This design was run with modified .lib files in place of the original ASAP7 PDK's. Gate delays, capacitances and power were changed (see the excerpt below), so these are not the results of the original ASAP7. The PDK's .lef, .gds and wire RC files are unchanged.

**src/rtl/muldiv_pkg.sv**
```systemverilog
// Shared definitions for the iterative RV64M multiply/divide unit.
// The divider is built only when ALU_MULDIV_DIV_EN is defined.
package muldiv_pkg;

    localparam int unsigned XLEN = 64;
    localparam int unsigned WLEN = 32;

    // RV64M funct3 encodings
    localparam logic [2:0] OP_MUL    = 3'b000;
    localparam logic [2:0] OP_MULH   = 3'b001;
    localparam logic [2:0] OP_MULHSU = 3'b010;
    localparam logic [2:0] OP_MULHU  = 3'b011;
    localparam logic [2:0] OP_DIV    = 3'b100;
    localparam logic [2:0] OP_DIVU   = 3'b101;
    localparam logic [2:0] OP_REM    = 3'b110;
    localparam logic [2:0] OP_REMU   = 3'b111;

    // Most-negative dividends: full width, and word width after sign extension
    localparam logic [XLEN-1:0] XMIN     = 64'h8000_0000_0000_0000;
    localparam logic [XLEN-1:0] WMIN_EXT = 64'hFFFF_FFFF_8000_0000;

    // FSM state encoding
    typedef logic [1:0] state_t;
    localparam state_t ST_IDLE = 2'd0;
    localparam state_t ST_CALC = 2'd1;
    localparam state_t ST_DONE = 2'd2;

    function automatic logic [XLEN-1:0] sext32(input logic [WLEN-1:0] v);
        return {{(XLEN-WLEN){v[WLEN-1]}}, v};
    endfunction

    // Conditional two's-complement negation
    function automatic logic [XLEN-1:0] cneg(input logic [XLEN-1:0] v, input logic en);
        return en ? (~v + 64'd1) : v;
    endfunction

endpackage

```
**src/rtl/muldiv_div_step.sv**
```systemverilog
// One restoring-division step: shift the next dividend bit into the partial
// remainder and subtract the divisor if it fits.
// Only compiled when ALU_MULDIV_DIV_EN is defined.
`ifdef ALU_MULDIV_DIV_EN
module muldiv_div_step
    import muldiv_pkg::*;
(
    input  logic [XLEN-1:0] rem_i,
    input  logic            dividend_msb_i,
    input  logic [XLEN-1:0] divisor_i,
    output logic [XLEN-1:0] rem_o,
    output logic            q_bit_o
);

    logic [XLEN:0] shifted;
    logic [XLEN:0] diff;

    // Trial subtract; a clear sign bit means the divisor fits.
    // Partial remainder is always below the divisor, so 65 bits cannot overflow.
    always_comb begin
        shifted = {rem_i, dividend_msb_i};
        diff    = shifted - {1'b0, divisor_i};
        q_bit_o = ~diff[XLEN];
        rem_o   = q_bit_o ? diff[XLEN-1:0] : shifted[XLEN-1:0];
    end

endmodule
`endif

```
**src/rtl/alu_muldiv.sv**
```systemverilog
// Iterative RV64M multiply/divide unit: one shift-add or restoring-subtract
// step per cycle, 64 steps (32 for word ops), with single-cycle handling of
// divide-by-zero and signed overflow.
// Build option: ALU_MULDIV_DIV_EN enables the divider; without it divide ops
// complete immediately with result 0 and out_illegal set.
module alu_muldiv
    import muldiv_pkg::*;
(
    input  logic            clk,
    input  logic            rstn,
    input  logic            in_valid,
    output logic            in_ready,
    input  logic [2:0]      op,
    input  logic            is_w,
    input  logic [XLEN-1:0] alu_a,
    input  logic [XLEN-1:0] alu_b,
    input  logic            flush,
    output logic            out_valid,
    input  logic            out_ready,
    output logic [XLEN-1:0] result,
    output logic            out_illegal
);

    state_t            state_q, state_d;
    logic [6:0]        cnt_q, cnt_d;
    logic [XLEN-1:0]   result_q, result_d;
    logic              illegal_q, illegal_d;

    // Captured request
    logic [2:0]        op_q;
    logic              w_q;
    logic              neg_q;

    // Multiplier datapath: accumulator, left-shifting multiplicand, right-shifting multiplier
    logic [2*XLEN-1:0] acc_q, mcand_q;
    logic [XLEN-1:0]   mplier_q;

    logic              accept;
    logic              w_in;
    logic              a_neg_mul, b_neg_mul;
    logic [XLEN-1:0]   mul_a_mag, mul_b_mag;
    logic [2*XLEN-1:0] acc_step, mul_prod;
    logic [XLEN-1:0]   mul_res;
    logic [6:0]        last_iter;

    logic              div_special;
    logic              op_illegal;
    logic [XLEN-1:0]   div_special_res;
    logic [XLEN-1:0]   div_res;

    assign in_ready    = (state_q == ST_IDLE);
    assign accept      = in_valid & in_ready & ~flush;
    // Word form only exists for MUL and the divide group
    assign w_in        = is_w & ((op == OP_MUL) | op[2]);
    assign out_valid   = (state_q == ST_DONE);
    assign result      = result_q;
    assign out_illegal = illegal_q;
    assign last_iter   = w_q ? 7'd31 : 7'd63;

    // Multiplier operand preparation: multiply magnitudes, fix the sign at the end
    always_comb begin
        a_neg_mul = ((op == OP_MULH) | (op == OP_MULHSU)) & alu_a[XLEN-1];
        b_neg_mul = (op == OP_MULH) & alu_b[XLEN-1];
        mul_a_mag = w_in ? {{(XLEN-WLEN){1'b0}}, alu_a[WLEN-1:0]} : cneg(alu_a, a_neg_mul);
        mul_b_mag = w_in ? {{(XLEN-WLEN){1'b0}}, alu_b[WLEN-1:0]} : cneg(alu_b, b_neg_mul);
    end

    // Multiplier step and final result selection from the post-step product
    always_comb begin
        acc_step = mplier_q[0] ? (acc_q + mcand_q) : acc_q;
        mul_prod = neg_q ? (~acc_step + 128'd1) : acc_step;
        if (op_q == OP_MUL) begin
            mul_res = w_q ? sext32(mul_prod[WLEN-1:0]) : mul_prod[XLEN-1:0];
        end else begin
            mul_res = mul_prod[2*XLEN-1:XLEN];
        end
    end

`ifdef ALU_MULDIV_DIV_EN
    logic [XLEN-1:0] rem_q, quot_q, dvsr_q;
    logic            qneg_q, rneg_q;
    logic            d_signed, dvd_neg, dvs_neg, dvs_zero, d_ovf;
    logic [XLEN-1:0] dvd_raw, dvs_raw, dvd_mag, dvs_mag, dvd_ext;
    logic [XLEN-1:0] step_rem, quot_step, q_fin, r_fin, div_pick;
    logic            step_q;

    assign op_illegal = 1'b0;

    // Divider operand decode and the single-cycle boundary cases
    always_comb begin
        d_signed = ~op[0];
        if (w_in) begin
            dvd_raw = d_signed ? sext32(alu_a[WLEN-1:0])
                               : {{(XLEN-WLEN){1'b0}}, alu_a[WLEN-1:0]};
            dvs_raw = d_signed ? sext32(alu_b[WLEN-1:0])
                               : {{(XLEN-WLEN){1'b0}}, alu_b[WLEN-1:0]};
        end else begin
            dvd_raw = alu_a;
            dvs_raw = alu_b;
        end
        dvd_neg  = d_signed & dvd_raw[XLEN-1];
        dvs_neg  = d_signed & dvs_raw[XLEN-1];
        dvd_mag  = cneg(dvd_raw, dvd_neg);
        dvs_mag  = cneg(dvs_raw, dvs_neg);
        dvs_zero = (dvs_raw == '0);
        d_ovf    = d_signed & (dvs_raw == '1) & (dvd_raw == (w_in ? WMIN_EXT : XMIN));
        // Boundary results are sign-extended from 32 bits even for unsigned word ops
        dvd_ext  = w_in ? sext32(alu_a[WLEN-1:0]) : alu_a;
        div_special = op[2] & (dvs_zero | d_ovf);
        if (dvs_zero) begin
            div_special_res = op[1] ? dvd_ext : '1;
        end else begin
            div_special_res = op[1] ? '0 : dvd_ext;
        end
    end

    muldiv_div_step u_div_step (
        .rem_i          (rem_q),
        .dividend_msb_i (quot_q[XLEN-1]),
        .divisor_i      (dvsr_q),
        .rem_o          (step_rem),
        .q_bit_o        (step_q)
    );

    // Divider final result from the post-step quotient/remainder
    always_comb begin
        quot_step = {quot_q[XLEN-2:0], step_q};
        q_fin     = cneg(quot_step, qneg_q);
        r_fin     = cneg(step_rem, rneg_q);
        div_pick  = op_q[1] ? r_fin : q_fin;
        div_res   = w_q ? sext32(div_pick[WLEN-1:0]) : div_pick;
    end

    // Divider registers; word dividends are pre-shifted so the MSB feeds the step
    always_ff @(posedge clk) begin
        if (!rstn) begin
            rem_q  <= '0;
            quot_q <= '0;
            dvsr_q <= '0;
            qneg_q <= 1'b0;
            rneg_q <= 1'b0;
        end else if (accept) begin
            rem_q  <= '0;
            quot_q <= w_in ? {dvd_mag[WLEN-1:0], {WLEN{1'b0}}} : dvd_mag;
            dvsr_q <= dvs_mag;
            qneg_q <= dvd_neg ^ dvs_neg;
            rneg_q <= dvd_neg;
        end else if (state_q == ST_CALC) begin
            rem_q  <= step_rem;
            quot_q <= quot_step;
        end
    end
`else
    // No divider: every divide op completes at once as illegal
    assign div_special     = op[2];
    assign div_special_res = '0;
    assign div_res         = '0;
    assign op_illegal      = op[2];
`endif

    // FSM next state, iteration counter and result capture
    always_comb begin
        state_d   = state_q;
        cnt_d     = cnt_q;
        result_d  = result_q;
        illegal_d = illegal_q;
        case (state_q)
            ST_IDLE: begin
                if (accept) begin
                    cnt_d = '0;
                    if (div_special) begin
                        state_d   = ST_DONE;
                        result_d  = div_special_res;
                        illegal_d = op_illegal;
                    end else begin
                        state_d   = ST_CALC;
                        illegal_d = 1'b0;
                    end
                end
            end
            ST_CALC: begin
                cnt_d = cnt_q + 7'd1;
                if (cnt_q == last_iter) begin
                    state_d  = ST_DONE;
                    cnt_d    = '0;
                    result_d = op_q[2] ? div_res : mul_res;
                end
            end
            ST_DONE: begin
                if (out_ready) begin
                    state_d   = ST_IDLE;
                    illegal_d = 1'b0;
                end
            end
            default: state_d = ST_IDLE;
        endcase
        // Flush overrides everything and drops any pending result
        if (flush) begin
            state_d   = ST_IDLE;
            cnt_d     = '0;
            result_d  = '0;
            illegal_d = 1'b0;
        end
    end

    // Control state registers
    always_ff @(posedge clk) begin
        if (!rstn) begin
            state_q   <= ST_IDLE;
            cnt_q     <= '0;
            result_q  <= '0;
            illegal_q <= 1'b0;
        end else begin
            state_q   <= state_d;
            cnt_q     <= cnt_d;
            result_q  <= result_d;
            illegal_q <= illegal_d;
        end
    end

    // Request capture and multiplier iteration
    always_ff @(posedge clk) begin
        if (!rstn) begin
            op_q     <= '0;
            w_q      <= 1'b0;
            neg_q    <= 1'b0;
            acc_q    <= '0;
            mcand_q  <= '0;
            mplier_q <= '0;
        end else if (accept) begin
            op_q     <= op;
            w_q      <= w_in;
            neg_q    <= a_neg_mul ^ b_neg_mul;
            acc_q    <= '0;
            mcand_q  <= {{XLEN{1'b0}}, mul_a_mag};
            mplier_q <= mul_b_mag;
        end else if (state_q == ST_CALC) begin
            acc_q    <= acc_step;
            mcand_q  <= {mcand_q[2*XLEN-2:0], 1'b0};
            mplier_q <= {1'b0, mplier_q[XLEN-1:1]};
        end
    end

endmodule
```
**config.mk**
```make
export PLATFORM = asap7
export DESIGN_NAME = alu_muldiv
export DESIGN_NICKNAME = d
export VERILOG_FILES = /design/src/rtl/muldiv_pkg.sv /design/src/rtl/muldiv_div_step.sv /design/src/rtl/alu_muldiv.sv
export SDC_FILE = /design/constraint.sdc
export NUM_CORES = 2
export LEC_CHECK = 0
export BC_NLDM_LIB_FILES = /design/modified/asap7sc7p5t_AO_RVT_FF_nldm_211120.lib /design/modified/asap7sc7p5t_INVBUF_RVT_FF_nldm_220122.lib /design/modified/asap7sc7p5t_OA_RVT_FF_nldm_211120.lib /design/modified/asap7sc7p5t_SIMPLE_RVT_FF_nldm_211120.lib /design/modified/asap7sc7p5t_SEQ_RVT_FF_nldm_220123.lib
export BUFFER_PORTS_ARGS = -buffer_cell BUFx2_ASAP7_75t_R
export CELL_PAD_IN_SITES_DETAIL_PLACEMENT = 0
export CELL_PAD_IN_SITES_GLOBAL_PLACEMENT = 1
export CORE_MARGIN = 1.2
export CORE_UTILIZATION = 45
export CORNER = BC
export CTS_BUF_LIST = BUFx8_ASAP7_75t_R
export CTS_CLUSTER_DIAMETER = 15
export CTS_CLUSTER_SIZE = 14
export DETAILED_ROUTE_END_ITERATION = 10
export PLACE_DENSITY_LB_ADDON = 0.1
export RECOVER_POWER = 100
export SLEW_MARGIN = 20
export SYNTH_ARGS = -nofsm -noshare
export SYNTH_HDL_FRONTEND = slang
export SYNTH_SLANG_ARGS = --single-unit
```
**constraint.sdc**
```tcl
# times in ps, capacitances in fF
create_clock -name clk -period 2620 [get_ports clk]
set_input_delay 393 -clock clk [delete_from_list [all_inputs] [get_ports clk]]
set_output_delay 393 -clock clk [all_outputs]
set_load 5 [all_outputs]
```
**asap7_excerpts/config.mk**
```make
# Some lines of asap7/config.mk
# A value set with ?= is a default, which the design's own settings replace.
export DONT_USE_CELLS          = *x1p*_ASAP7* *xp*_ASAP7*
export DONT_USE_CELLS          += SDF* ICG*
export IO_PLACER_H             ?= M4
export IO_PLACER_V             ?= M5
export MIN_ROUTING_LAYER       ?= M2
export MIN_CLK_ROUTING_LAYER   ?= M4
export MAX_ROUTING_LAYER       ?= M7
```
**asap7_excerpts/tech.lef**
```lef
# Some lines of asap7/lef/asap7_tech_1x_201209.lef
LAYER M1
  TYPE ROUTING ;
  DIRECTION VERTICAL ;
  PITCH 0.036 ;
  WIDTH 0.018 ;
END M1
LAYER M2
  TYPE ROUTING ;
  DIRECTION HORIZONTAL ;
  WIDTH 0.018 ;
  PITCH 0.045 0.036 ;
END M2
LAYER M3
  TYPE ROUTING ;
  DIRECTION VERTICAL ;
  PITCH 0.036 ;
  WIDTH 0.018 ;
END M3
LAYER M4
  TYPE ROUTING ;
  DIRECTION HORIZONTAL ;
  PITCH 0.048 ;
  WIDTH 0.024 ;
END M4
LAYER M5
  TYPE ROUTING ;
  DIRECTION VERTICAL ;
  PITCH 0.048 ;
  WIDTH 0.024 ;
END M5
LAYER M6
  TYPE ROUTING ;
  DIRECTION HORIZONTAL ;
  PITCH 0.064 ;
  WIDTH 0.032 ;
END M6
LAYER M7
  TYPE ROUTING ;
  DIRECTION VERTICAL ;
  PITCH 0.064 ;
  WIDTH 0.032 ;
  TYPE ROUTING ;
  DIRECTION VERTICAL ;
END M7
# Some lines of asap7/lef/asap7sc7p5t_28_R_1x_220121a.lef
SITE asap7sc7p5t
  CLASS CORE ;
  SIZE 0.054 BY 0.270 ;
END asap7sc7p5t
```
**asap7_excerpts/setRC.tcl**
```tcl
# Some lines of asap7/setRC.tcl
# Resistance in kohm and capacitance in fF, per um of wire. Final timing uses extracted values instead.
set_layer_rc -layer M2 -resistance 4.62311E-02 -capacitance 1.84542E-01
set_layer_rc -layer M3 -resistance 3.63251E-02 -capacitance 1.53955E-01
set_layer_rc -layer M4 -resistance 2.03083E-02 -capacitance 1.89434E-01
set_layer_rc -layer M5 -resistance 1.93005E-02 -capacitance 1.71593E-01
set_layer_rc -layer M6 -resistance 1.18619E-02 -capacitance 1.76146E-01
set_layer_rc -layer M7 -resistance 1.25311E-02 -capacitance 1.47030E-01
set_wire_rc -signal -resistance 3.23151E-02 -capacitance 1.73323E-01
set_wire_rc -clock -resistance 5.13971E-02 -capacitance 1.44549E-01
```
**asap7_excerpts/modified/cells.lib**
```liberty
/* modified .lib: these are not the original PDK's values */
/* Excerpt of the modified library that the flow read. It holds, for a selection of cell families,
   the type with the most instances after synthesis. Some cells of the worst setup path after
   synthesis are included. Delay tables are given for some arcs of that path, cut to the rows and
   columns near its slews and loads. Of an arc's conditions, only those that set its delay on the
   path are kept. The other tables are samples, cut to their first index points. All files have the
   units and conditions of the first. Everything else is left out. */
/* /design/modified/asap7sc7p5t_AO_RVT_FF_nldm_211120.lib (modified) */
library (asap7sc7p5t_AO_RVT_FF_nldm_211120) {
  delay_model : table_lookup;
  capacitive_load_unit (1,ff);
  leakage_power_unit : "1pW";
  time_unit : "1ps";
  voltage_unit : "1V";
  nom_voltage : 0.77;
  lu_table_template (delay_template_7x7_x1) {
    variable_1 : input_net_transition;
    variable_2 : total_output_net_capacitance;
  }
  cell (AO21x1_ASAP7_75t_R) {
    area : 0.08748;
    leakage_power () {
      value : 159.929;
    }
    pin (Y) {
      direction : output;
      function : "(A1 * A2) + (B)";
      timing () {
        related_pin : "A1";
        timing_sense : positive_unate;
        timing_type : combinational;
        cell_rise (delay_template_7x7_x1) {
          index_1 ("5, 10");
          index_2 ("0.72, 1.44, 2.88");
          values ( \
            "12.7977, 15.1586, 19.3874", \
            "13.709, 16.0737, 20.2968" \
          );
        }
      }
    }
    pin (A1) {
      direction : input;
      capacitance : 0.663409;
    }
    pin (A2) {
      direction : input;
      capacitance : 0.678565;
    }
    pin (B) {
      direction : input;
      capacitance : 0.678875;
    }
  }
}
/* /design/modified/asap7sc7p5t_INVBUF_RVT_FF_nldm_220122.lib (modified) */
library (asap7sc7p5t_INVBUF_RVT_FF_nldm_211120) {
  lu_table_template (delay_template_7x7_x1) {
    variable_1 : input_net_transition;
    variable_2 : total_output_net_capacitance;
  }
  cell (BUFx2_ASAP7_75t_R) {
    area : 0.0729;
    leakage_power () {
      value : 88.7182;
    }
    pin (Y) {
      direction : output;
      function : "A";
      timing () {
        related_pin : "A";
        timing_sense : positive_unate;
        timing_type : combinational;
        cell_rise (delay_template_7x7_x1) {
          index_1 ("5, 10, 20");
          index_2 ("1.44, 2.88, 5.76");
          values ( \
            "16.6829, 19.6895, 25.021", \
            "18.6875, 21.6865, 27.0211", \
            "22.24, 25.2203, 30.5414" \
          );
        }
      }
    }
    pin (A) {
      direction : input;
      capacitance : 0.640517;
    }
  }
  cell (INVx1_ASAP7_75t_R) {
    area : 0.04374;
    leakage_power () {
      value : 67.5155;
    }
    pin (Y) {
      direction : output;
      function : "!A";
      timing () {
        related_pin : "A";
        timing_sense : negative_unate;
        timing_type : combinational;
        cell_rise (delay_template_7x7_x1) {
          index_1 ("5, 10, 20");
          index_2 ("0.72, 1.44, 2.88");
          values ( \
            "4.47881, 6.18182, 9.51658", \
            "5.75337, 7.632, 10.9517", \
            "7.55712, 10.0525, 13.9846" \
          );
        }
      }
    }
    pin (A) {
      direction : input;
      capacitance : 0.663205;
    }
  }
}
/* /design/modified/asap7sc7p5t_OA_RVT_FF_nldm_211120.lib (modified) */
library (asap7sc7p5t_OA_RVT_FF_nldm_211120) {
  lu_table_template (delay_template_7x7_x1) {
    variable_1 : input_net_transition;
    variable_2 : total_output_net_capacitance;
  }
  power_lut_template (power_template_7x7_x1) {
    variable_1 : input_transition_time;
    variable_2 : total_output_net_capacitance;
  }
  cell (OA211x2_ASAP7_75t_R) {
    area : 0.11664;
    leakage_power () {
      value : 117.561;
    }
    pin (Y) {
      direction : output;
      function : "(A1 * B * C) + (A2 * B * C)";
      internal_power () {
        related_pin : "C";
        when : "(!A1 * A2 * B)";
        rise_power (power_template_7x7_x1) {
          index_1 ("5, 10, 20");
          index_2 ("1.44, 2.88, 5.76");
          values ( \
            "0.210428, 0.215929, 0.224396", \
            "0.208476, 0.213791, 0.222331", \
            "0.206054, 0.210544, 0.213163" \
          );
        }
      }
    }
    pin (A1) {
      direction : input;
      capacitance : 0.773867;
    }
    pin (A2) {
      direction : input;
      capacitance : 0.815699;
    }
    pin (B) {
      direction : input;
      capacitance : 0.624934;
    }
    pin (C) {
      direction : input;
      capacitance : 0.639583;
    }
  }
  cell (OA33x2_ASAP7_75t_R) {
    area : 0.1458;
    pin (Y) {
      direction : output;
      function : "(A1 * B1) + (A1 * B2) + (A1 * B3) + (A2 * B1) + (A2 * B2) + (A2 * B3) + (A3 * B1) + (A3 * B2) + (A3 * B3)";
      timing () {
        related_pin : "B2";
        timing_sense : positive_unate;
        timing_type : combinational;
        when : "(A1 * !A2 * !A3 * !B1 * !B3)";
        cell_fall (delay_template_7x7_x1) {
          index_1 ("5, 10, 20");
          index_2 ("1.44, 2.88, 5.76");
          values ( \
            "24.4363, 27.5735, 32.5244", \
            "25.3906, 28.5283, 33.472", \
            "27.4571, 30.5896, 35.5244" \
          );
        }
      }
    }
    pin (A1) {
      direction : input;
      capacitance : 0.827299;
    }
    pin (A2) {
      direction : input;
      capacitance : 0.785652;
    }
    pin (A3) {
      direction : input;
      capacitance : 0.877365;
    }
    pin (B1) {
      direction : input;
      capacitance : 0.876357;
    }
    pin (B2) {
      direction : input;
      capacitance : 0.848579;
    }
    pin (B3) {
      direction : input;
      capacitance : 0.927904;
    }
  }
}
/* /design/modified/asap7sc7p5t_SIMPLE_RVT_FF_nldm_211120.lib (modified) */
library (asap7sc7p5t_SIMPLE_RVT_FF_nldm_250407) {
  lu_table_template (delay_template_7x7) {
    variable_1 : input_net_transition;
    variable_2 : total_output_net_capacitance;
  }
  power_lut_template (power_template_7x7) {
    variable_1 : input_transition_time;
    variable_2 : total_output_net_capacitance;
  }
  cell (AND2x2_ASAP7_75t_R) {
    area : 0.08748;
    cell_leakage_power : 101.442;
    leakage_power () {
      value : 101.442;
    }
    pin (Y) {
      direction : output;
      function : "(A * B)";
    }
    pin (A) {
      direction : input;
      capacitance : 0.72953;
    }
    pin (B) {
      direction : input;
      capacitance : 0.744344;
    }
  }
  cell (AND4x1_ASAP7_75t_R) {
    area : 0.10206;
    pin (Y) {
      direction : output;
      function : "(A * B * C * D)";
      timing () {
        related_pin : "D";
        timing_sense : positive_unate;
        timing_type : combinational;
        cell_fall (delay_template_7x7) {
          index_1 ("5, 10, 20, 40");
          index_2 ("0.72, 1.44");
          values ( \
            "9.6701, 11.2919", \
            "11.0553, 12.669", \
            "13.5275, 15.1549", \
            "17.0314, 18.7264" \
          );
        }
      }
    }
    pin (A) {
      direction : input;
      capacitance : 0.848291;
    }
    pin (B) {
      direction : input;
      capacitance : 0.791878;
    }
    pin (C) {
      direction : input;
      capacitance : 0.789623;
    }
    pin (D) {
      direction : input;
      capacitance : 0.812772;
    }
  }
  cell (MAJx2_ASAP7_75t_R) {
    area : 0.13122;
    cell_leakage_power : 170.774;
    leakage_power () {
      value : 170.774;
    }
    pin (Y) {
      direction : output;
      function : "(A * B) + (A * C) + (B * C)";
      timing () {
        related_pin : "A";
        timing_sense : positive_unate;
        timing_type : combinational;
        cell_rise (delay_template_7x7) {
          index_1 ("5, 10, 20");
          index_2 ("1.44, 2.88, 5.76");
          values ( \
            "13.5641, 15.6626, 19.2526", \
            "14.743, 16.8383, 20.4195", \
            "17.075, 19.164, 22.7369" \
          );
        }
      }
    }
    pin (A) {
      direction : input;
      capacitance : 0.745901;
    }
    pin (B) {
      direction : input;
      capacitance : 1.41329;
    }
    pin (C) {
      direction : input;
      capacitance : 1.21708;
    }
  }
  cell (NAND2x1_ASAP7_75t_R) {
    area : 0.08748;
    cell_leakage_power : 73.753;
    leakage_power () {
      value : 73.753;
    }
    pin (Y) {
      direction : output;
      function : "(!A) + (!B)";
      timing () {
        related_pin : "A";
        timing_sense : negative_unate;
        timing_type : combinational;
        cell_rise (delay_template_7x7) {
          index_1 ("5, 10");
          index_2 ("0.72, 1.44, 2.88");
          values ( \
            "9.77122, 12.2941, 17.1981", \
            "11.8364, 14.3743, 19.3118" \
          );
        }
      }
    }
    pin (A) {
      direction : input;
      capacitance : 1.53215;
    }
    pin (B) {
      direction : input;
      capacitance : 1.53438;
    }
  }
  cell (NOR2x1_ASAP7_75t_R) {
    area : 0.08748;
    cell_leakage_power : 47.2491;
    leakage_power () {
      value : 47.2491;
    }
    pin (Y) {
      direction : output;
      function : "(!A * !B)";
    }
    pin (A) {
      direction : input;
      capacitance : 1.12212;
    }
    pin (B) {
      direction : input;
      capacitance : 1.13732;
    }
  }
  cell (NOR2x2_ASAP7_75t_R) {
    area : 0.1458;
    pin (Y) {
      direction : output;
      function : "(!A * !B)";
      timing () {
        related_pin : "B";
        timing_sense : negative_unate;
        timing_type : combinational;
        cell_rise (delay_template_7x7) {
          index_1 ("5, 10, 20");
          index_2 ("1.44, 2.88, 5.76");
          values ( \
            "7.06459, 9.36063, 13.7779", \
            "8.67721, 11.1122, 15.5488", \
            "10.7387, 13.9642, 19.1864" \
          );
        }
      }
    }
    pin (A) {
      direction : input;
      capacitance : 2.17156;
    }
    pin (B) {
      direction : input;
      capacitance : 2.29338;
    }
  }
  cell (OR3x1_ASAP7_75t_R) {
    area : 0.08748;
    cell_leakage_power : 118.675;
    leakage_power () {
      value : 118.675;
    }
    pin (Y) {
      direction : output;
      function : "(A) + (B) + (C)";
      timing () {
        related_pin : "C";
        timing_sense : positive_unate;
        timing_type : combinational;
        cell_fall (delay_template_7x7) {
          index_1 ("10, 20, 40");
          index_2 ("2.88, 5.76");
          values ( \
            "39.8124, 50.5228", \
            "42.2671, 52.9868", \
            "46.2667, 57.138" \
          );
        }
      }
    }
    pin (A) {
      direction : input;
      capacitance : 0.928247;
    }
    pin (B) {
      direction : input;
      capacitance : 0.870726;
    }
    pin (C) {
      direction : input;
      capacitance : 0.917701;
    }
  }
  cell (OR3x2_ASAP7_75t_R) {
    area : 0.10206;
    pin (Y) {
      direction : output;
      function : "(A) + (B) + (C)";
      timing () {
        related_pin : "C";
        timing_sense : positive_unate;
        timing_type : combinational;
        cell_fall (delay_template_7x7) {
          index_1 ("10, 20, 40");
          index_2 ("2.88, 5.76, 11.52");
          values ( \
            "40.9512, 47.7872, 59.2899", \
            "43.4095, 50.2557, 61.7445", \
            "47.7842, 54.7278, 66.2837" \
          );
        }
      }
    }
    pin (A) {
      direction : input;
      capacitance : 0.929491;
    }
    pin (B) {
      direction : input;
      capacitance : 0.87065;
    }
    pin (C) {
      direction : input;
      capacitance : 0.913639;
    }
  }
  cell (OR4x1_ASAP7_75t_R) {
    area : 0.10206;
    pin (Y) {
      direction : output;
      function : "(A) + (B) + (C) + (D)";
      timing () {
        related_pin : "D";
        timing_sense : positive_unate;
        timing_type : combinational;
        cell_fall (delay_template_7x7) {
          index_1 ("20, 40");
          index_2 ("0.72, 1.44, 2.88, 5.76");
          values ( \
            "40.279, 44.46, 51.2777, 62.745", \
            "43.725, 47.9949, 54.9108, 66.476" \
          );
        }
      }
    }
    pin (A) {
      direction : input;
      capacitance : 0.932841;
    }
    pin (B) {
      direction : input;
      capacitance : 0.871376;
    }
    pin (C) {
      direction : input;
      capacitance : 0.869514;
    }
    pin (D) {
      direction : input;
      capacitance : 0.895229;
    }
  }
  cell (OR5x1_ASAP7_75t_R) {
    area : 0.11664;
    pin (Y) {
      direction : output;
      function : "(A) + (B) + (C) + (D) + (E)";
      timing () {
        related_pin : "E";
        timing_sense : positive_unate;
        timing_type : combinational;
        cell_fall (delay_template_7x7) {
          index_1 ("5, 10, 20, 40");
          index_2 ("1.44, 2.88, 5.76");
          values ( \
            "50.2909, 57.7608, 70.0871", \
            "51.4911, 58.9767, 71.2937", \
            "53.6036, 61.0788, 73.3774", \
            "57.0727, 64.5556, 76.9" \
          );
        }
      }
    }
    pin (A) {
      direction : input;
      capacitance : 0.805623;
    }
    pin (B) {
      direction : input;
      capacitance : 0.741919;
    }
    pin (C) {
      direction : input;
      capacitance : 0.739073;
    }
    pin (D) {
      direction : input;
      capacitance : 0.73965;
    }
    pin (E) {
      direction : input;
      capacitance : 0.797542;
    }
  }
  cell (XNOR2x2_ASAP7_75t_R) {
    area : 0.16038;
    cell_leakage_power : 219.198;
    leakage_power () {
      value : 219.198;
    }
    pin (Y) {
      direction : output;
      function : "(A * B) + (!A * !B)";
      timing () {
        related_pin : "A";
        timing_sense : non_unate;
        timing_type : combinational;
        cell_rise (delay_template_7x7) {
          index_1 ("5, 10");
          index_2 ("1.44, 2.88");
          values ( \
            "25.5044, 28.2933", \
            "26.9256, 29.7211" \
          );
        }
      }
      internal_power () {
        related_pin : "B";
        rise_power (power_template_7x7) {
          index_1 ("5, 10, 20");
          index_2 ("1.44, 2.88");
          values ( \
            "2.08845, 2.12141", \
            "2.0685, 2.09949", \
            "2.05641, 2.08801" \
          );
        }
      }
    }
    pin (A) {
      direction : input;
      capacitance : 1.17964;
    }
    pin (B) {
      direction : input;
      capacitance : 1.10563;
    }
  }
}
/* /design/modified/asap7sc7p5t_SEQ_RVT_FF_nldm_220123.lib (modified) */
library (asap7sc7p5t_SEQ_RVT_FF_nldm_220123) {
  lu_table_template (delay_template_7x7) {
    variable_1 : input_net_transition;
    variable_2 : total_output_net_capacitance;
  }
  power_lut_template (passive_power_template_7x1) {
    variable_1 : input_transition_time;
  }
  cell (DFFHQNx1_ASAP7_75t_R) {
    area : 0.2916;
    leakage_power () {
      value : 287.833;
    }
    pin (QN) {
      direction : output;
      function : "IQN";
      timing () {
        related_pin : "CLK";
        timing_sense : non_unate;
        timing_type : rising_edge;
        cell_rise (delay_template_7x7) {
          index_1 ("5, 10");
          index_2 ("0.72, 1.44, 2.88");
          values ( \
            "33.7549, 37.0862, 42.5329", \
            "35.3278, 38.6193, 44.0722" \
          );
        }
      }
    }
    pin (CLK) {
      direction : input;
      capacitance : 0.673393;
      internal_power () {
        when : "(!D * !QN)";
        fall_power (passive_power_template_7x1) {
          index_1 ("5, 10, 20");
          values ( \
            "0.715339, 0.709565, 0.704426" \
          );
        }
      }
    }
    pin (D) {
      direction : input;
      capacitance : 0.801542;
    }
    ff (IQN,IQNN) {
      clocked_on : "CLK";
      next_state : "!D";
    }
  }
}
```
The following results are with the modified .lib, not the original.
==> Word level (Yosys, flattened, before mapping) <==
Index checks and enable logic that the tools add are counted.
{ "classes": {"n_reduce_logical": 12, "mux": 30, "add_sub_neg": 5, "bitwise_logic": 13, "n_eq_ne": 9} }
{ "op_table": {"columns": ["cell", "count"], "rows": [
  ["2-to-1 mux 64 bit", 14],
  ["2-to-1 mux 128 bit", 2],
  ["adder 128 x 1 -> 128 bit (second input constant)", 1],
  ["adder 128 bit", 1],
  ["adder 64 x 1 -> 64 bit (second input constant)", 2],
  ["inverter 128 bit", 1],
  ["inverter 64 bit", 2],
  ["one-hot mux 64 bit (2 select lines)", 1],
  ["2-to-1 mux 7 bit", 2],
  ["one-hot mux 7 bit (2 select lines)", 1],
  ["2-to-1 mux 2 bit", 4],
  ["adder 7 x 1 -> 7 bit (second input constant)", 1],
  ["equality test 7 x 6 -> 1 bit", 1],
  ["zero test 3 bit", 2],
  ["2-to-1 mux 6 bit", 1],
  ["!= test 2 x 1 -> 1 bit (second input constant)", 3],
  ["one-hot mux 2 bit (3 select lines)", 1],
  ["AND reduction 3 bit", 2],
  ["nonzero test 2 bit", 3],
  ["AND 1 bit", 5],
  ["AND reduction 4 bit", 1],
  ["OR reduction 2 bit", 2],
  ["equality test 3 x 1 -> 1 bit (second input constant)", 1],
  ["equality test 3 x 2 -> 1 bit (second input constant)", 1],
  ["10 further kinds", 14]
]} }
{ "totals": {"wordCells": 80, "ff_bits": 399, "input_bits": 137} }

==> Depth between registers and ports, before layout <==
{ "logic_depth": {"word_depth": 10, "depth_mapped": 21, "mapped_depth_nobuf": 18} }

==> Worst setup path after synthesis <==
No wires, ideal clock.
{ "synth_timing": {"path_kind": "input port to flip-flop", "start": "input alu_b[3]", "end": "register mplier_q[63]", "path_slack_ps": 1438.5, "n_path_buf": 0, "setup_ps": 14.6, "required_time_ps": 2605.4, "path_stages": 16, "arrival_ps": 1166.9, "cell_sequence": "OR5x1 -> OR5x1 -> OR4x1 -> OR5x1 -> OR3x1 -> OR4x2 -> OR3x2 -> OR3x2 -> OR4x2 -> OR5x1 -> OR3x1 -> OR4x1 -> OR4x1 -> AND4x1 -> OA33x2 -> NOR2x2"} }
{ "synth_via": {"elab_chain_len": 5} }
{ "synth_rtl": {"columns": ["item", "line", "source"], "rows": [
  ["start: declaration", "alu_muldiv.sv:16", "input logic [XLEN-1:0] alu_b,"],
  ["inverter 64 bit", "muldiv_pkg.sv:34", "return en ? (~v + 64'd1) : v;"],
  ["adder 64 x 1 -> 64 bit", "muldiv_pkg.sv:34", null],
  ["2-to-1 mux 64 bit", "muldiv_pkg.sv:34", null],
  ["2-to-1 mux 64 bit", "alu_muldiv.sv:65", "mul_b_mag = w_in ? {{(XLEN-WLEN){1'b0}}, alu_b[WLEN-1:0]} : cneg(alu_b, b_neg_mul);"],
  ["2-to-1 mux 64 bit", "alu_muldiv.sv:230", "end else if (accept) begin"],
  ["end signal: assignment", "alu_muldiv.sv:236", "mplier_q <= mul_b_mag;"],
  ["end signal: assignment", "alu_muldiv.sv:240", "mplier_q <= {1'b0, mplier_q[XLEN-1:1]};"],
  ["end: declaration", "alu_muldiv.sv:36", "logic [XLEN-1:0] mplier_q;"]
]} }
No other way between the ends.
A chain may end at the register's enable or synchronous reset.

==> Final worst setup path <==
Ends and elaborated chain as after synthesis.

==> Cells and area after synthesis, for the excerpt's cell types <==
{ "synth_cells_by_type": {"columns": ["cell", "count", "area_um2"], "rows": [
  ["BUFx2", 462, 33.680],
  ["NAND2x1", 435, 38.054],
  ["AO21x1", 433, 37.879],
  ["AND2x2", 425, 37.179],
  ["OA211x2", 406, 47.356],
  ["INVx1", 400, 17.496],
  ["DFFHQNx1", 399, 116.348],
  ["OR3x1", 308, 26.944],
  ["XNOR2x2", 256, 41.057],
  ["AND4x1", 230, 23.474],
  ["NOR2x1", 207, 18.108],
  ["OR4x1", 175, 17.860],
  ["OR5x1", 76, 8.865],
  ["MAJx2", 47, 6.167],
  ["OA33x2", 4, 0.583],
  ["OR3x2", 2, 0.204],
  ["NOR2x2", 1, 0.146],
  ["types not in the excerpt (30)", 1827, 237.085],
  ["total", 6093, 708.486]
]} }

==> Worst setup path after synthesis, arc by arc <==
No wires, ideal clock.
{ "synth_launch": {"path_kind": "input port to flip-flop", "input_arrival_ps": 393.0} }
{ "synth_arcs": {"columns": ["cell", "pins", "edge_in_out", "input_transition_ps", "fanout", "output_load_fF", "arc_delay_ps", "out_arrival_ps"], "rows": [
  ["OR5x1", "E->Y", "fall->fall", 0.0, 3, 3.08, 57.4, 450.4],
  ["OR5x1", "C->Y", "fall->fall", 34.2, 3, 2.45, 60.4, 510.8],
  ["OR4x1", "D->Y", "fall->fall", 30.0, 4, 3.33, 54.9, 565.7],
  ["OR5x1", "D->Y", "fall->fall", 33.3, 4, 3.41, 65.8, 631.5],
  ["OR3x1", "A->Y", "fall->fall", 36.7, 4, 3.48, 49.8, 681.3],
  ["OR4x2", "D->Y", "fall->fall", 32.4, 4, 4.25, 59.8, 741.2],
  ["OR3x2", "C->Y", "fall->fall", 28.4, 3, 3.38, 46.4, 787.6],
  ["OR3x2", "C->Y", "fall->fall", 22.2, 6, 6.12, 51.5, 839.0],
  ["OR4x2", "D->Y", "fall->fall", 31.8, 7, 6.69, 65.7, 904.8],
  ["OR5x1", "E->Y", "fall->fall", 37.2, 4, 3.59, 67.1, 971.9],
  ["OR3x1", "C->Y", "fall->fall", 37.9, 3, 3.35, 47.6, 1019.5],
  ["OR4x1", "D->Y", "fall->fall", 31.3, 4, 3.68, 56.5, 1076.0],
  ["OR4x1", "D->Y", "fall->fall", 35.7, 1, 0.80, 43.4, 1119.5],
  ["AND4x1", "D->Y", "fall->fall", 15.4, 1, 0.85, 12.7, 1132.1],
  ["OA33x2", "B2->Y", "fall->fall", 5.8, 1, 2.29, 26.4, 1158.6],
  ["NOR2x2", "B->Y", "fall->rise", 14.0, 1, 0.80, 8.3, 1166.9]
]} }
{ "synth_capture": {"arrival_ps": 1166.9, "required_time_ps": 2605.4, "path_slack_ps": 1438.5} }

The following results are with the modified .lib, not the original.
==> results.tsv <==
metric	value	unit
outcome	complete, but fails checks	
failing checks	slew limit	
#FFs+latches synth	399	
worst flop-to-flop path startpoint	mcand_q[5]	
fin nets	6047	
H-tree depth	2	
Hold Path End	result[35]	
reg2reg setup slack	1754	ps
grt ovf	0	
Buffers on Ports	203	
Setup crit start kind	input pin	
HP Start	result[35]	
DR iter-0 viols	1886	
Syn Area/Cell	0.116	um^2
Cell Chain, Critical Path	BUFx2 > OR5x1 > OR5x1 > OR4x1 > OR5x1 > OR3x1 > OR4x1 > OR3x1 > OR3x1 > OR4x1 > OR5x1 > OR3x1 > OR4x1 > OR4x1 > AND4x1 > OA33x2 > NOR2x2	
residual DRC count	0	
IO Count	204	
clk buf depth	3	
Post-CTS Resized	0	
slew at the pin closest to its max-slew limit	344	ps
Pins Over Slew Limit	25	
maximum capacitance violations	0	
postcts setup bufs	0	
starting density of the core	45.3	%
Setup WS post-layout	1450	ps
minimum clock period	1170	ps
CTS hold repair buffers	0	
die extent in y	42.1	um
clk sinks	399	
critical path's largest stage delay	75	ps
Sum Neg Setup Slack	0	ps
Routed WL	25.7	mm
Antenna Nets Post-Route	0	
crit share post-route	44.7	%
pre-CTS WS	1371	ps
crit path buf inv count	1	
chip width	42.1	um
Via Count	62076	
CP max stage cell	OR4x1	
arrival time at the worst endpoint	1256	ps
Avg WL per Cell	4.09	um
CTS clock-pin slew for the worst setup and hold paths	21	ps
Synth Net Count	6231	
fmax	0.855	GHz
critical path class	input pin to flop	
Final Hold Violating Endpoints	0	
first-pass GRT wire length	35.2	mm
Skew-Pair Late Insertion Delay	104	ps
Total Routing Usage GR	16.7	%
share of layout cells above drive strength 1	38.9	%
total core area	1560	um^2
Cells after Synth	6093	
hold path depth	1	
RSZ-0062 raised after global routing	no	
most used cell, CP	OR4x1	
worst-path maximum fanout	7	
Ys Warns	1	
HPWL after detailed placement	20.7	mm
Crit path max-delay family	simple AND/OR/NAND/NOR gates	
HP Class	flop to flop	
synth unique cells	47	
routability cong.	0.664	
peak supply drop	443	uV
CP required	2706	ps
synthesis-to-layout area growth	0.661	%
DR vias/cell	9.87	
Num CTS Buffers	37	
Cell Area, Synth	708	um^2
Worst setup EP type	flop	
Layout Skew	9.79	ps
leakage	739	nW
FP Rows	146	
Antenna Cells	0	
fin util	45.6	%
Setup-failing EPs final	0	
power per cell area	986	nW/um^2
Critical R2R Capture	result[47]	
Root Driver	BUFx8	
Die ar.	1770	um^2
largest net degree at the start of global routing	82	
number of global-route vias before repair	51699	
slew margin rel.	-7.39	%
FF-to-FF path depth	16	
DR pass1 iterations	5	
TritonCTS clock tree	built	
sequential cell area fraction in the yosys report	16.4	%
## worst max path at each step
| stage | start | endpoint | slack (ps) | cells past startpoint |
|---|---|---|---|---|
| floorplan | alu_b[3] | mplier_q[63] | 1439 | 16 |
| global placement | alu_b[3] | mplier_q[63] | 1373 | 17 |
| detailed placement | alu_b[3] | mplier_q[63] | 1371 | 17 |
| CTS | alu_b[3] | mplier_q[63] | 1478 | 17 |
| global route | alu_b[3] | mplier_q[63] | 1440 | 17 |
| finish | alu_b[3] | mplier_q[63] | 1450 | 17 |
## stage by stage
stage | total power (W) | cell area, um^2 | hold WS [ps] | cells
finish | 0.000703 | 713 | 37.9 | 6291
CTS | 0.000700 | 713 | 37.7 | 6288
global placement | 0.000527 | 704 | 37.2 | 6232
floorplan | 0.000492 | 708 | 35.9 | 6093
detailed placement | 0.000527 | 704 | 37.4 | 6233
global route | 0.000718 | 713 | 39.8 | 6291
## registers in the layout (all words and copies together), names as in the netlist, 2 cells and up
| name | flops |
|---|---|
| acc_q | 128 |
| cnt_q | 7 |
| mcand_q | 128 |
| mplier_q | 64 |
| op_q | 3 |
| result | 64 |
| state_q | 2 |
## layer usage
layer	wire length [um]	track usage, %
M2	8990	35.8
M3	12600	34.7
M4	2990	5.49
M5	1170	4.79
M6	12	0.0245
M7	27	0.153
## synthesized netlist by cell type (all sizes together)
cell type | instances | area share, %
AND5 | 70 | 1.2
FA | 1 | 0.029
AO32 | 45 | 0.74
AOI221 | 19 | 0.55
DFFHQN | 399 | 16
AO221 | 107 | 2.2
AND4 | 230 | 3.3
AO222 | 4 | 0.099
OA21 | 278 | 4.0
OR3 | 310 | 3.8
AOI211 | 80 | 2.0
XNOR2 | 258 | 5.8
AOI22 | 18 | 0.37
AND3 | 190 | 2.3
BUF | 466 | 4.8
OR5 | 76 | 1.3
OR2 | 205 | 2.5
AO211 | 32 | 1.1
OA33 | 4 | 0.082
OAI21 | 158 | 2.6
AND2 | 425 | 5.2
XOR2 | 218 | 4.9
OA31 | 45 | 1.4
NAND2 | 435 | 5.4
OAI22 | 47 | 0.97
OA22 | 21 | 0.43
AO21 | 433 | 5.3
AO33 | 1 | 0.021
AO31 | 21 | 0.69
NOR3 | 51 | 1.2
OA211 | 406 | 6.7
AO22 | 12 | 0.22
NAND3 | 45 | 1.0
MAJ | 47 | 0.87
OA222 | 37 | 0.91
OA221 | 3 | 0.099
OR4 | 177 | 2.6
NOR2 | 208 | 2.6
INV | 400 | 2.5
AOI21 | 111 | 1.8
## area by class of cell
type                    count  area (um^2)
fillers                  8549          849
flip-flops and latches    399          116
clock inverters            18         2.11
repair buffers            243         19.2
well taps                 366         10.7
multi-input cells        4828          541
inverters                 400         17.5
clock buffers              37         6.47
## worst reg2reg max path, delay by kind of cell, from the launching register on
family | cells | stage delay (ps)
xor gates and xnor gates | 2 | 86
and+or+nand+nor | 8 | 494
DFF | 1 | 78
AOI/OAI and AO/OA | 6 | 195
## cells in the final DEF, fill, tap and decap left out, drive strengths merged, types with 19 or more instances in the layout
master    n
BUF     280
OAI22    47
AOI211   80
AO211    32
OR5      76
OA21    278
AO221   107
AND5     70
INV     415
NOR3     51
OA31     45
NAND2   435
DFFHQN  399
AOI21   111
OA22     21
MAJ      47
OA222    37
OAI21   158
AO32     45
OR3     310
AND3    190
NOR2    208
XOR2    218
OR4     177
AO31     21
OR2     205
OA211   406
XNOR2   258
AOI221   19
AO21    433
AND2    425
NAND3    45
AND4    230
## power breakdown
group | total [W] | switching [W] | internal [W]
combinational | 0.000267 | 0.000131 | 0.000135
clock | 0.000181 | 0.000109 | 0.0000718
sequential | 0.000255 | 0.0000206 | 0.000235
total | 0.000703 | 0.000261 | 0.000441
## kinds of logic (layout without fill, tap and decap cells)
logic type	Yosys count	in the layout	share of synthesized area (%)
fa+ha+maj	48	48	0.899
simple gates	2422	2422	32.3
buf+inv	866	698	7.28
xor+xnor	476	476	10.8
compound gates	1882	1882	32.3
flops	399	399	16.4
(Power assumes the default switching activity.)
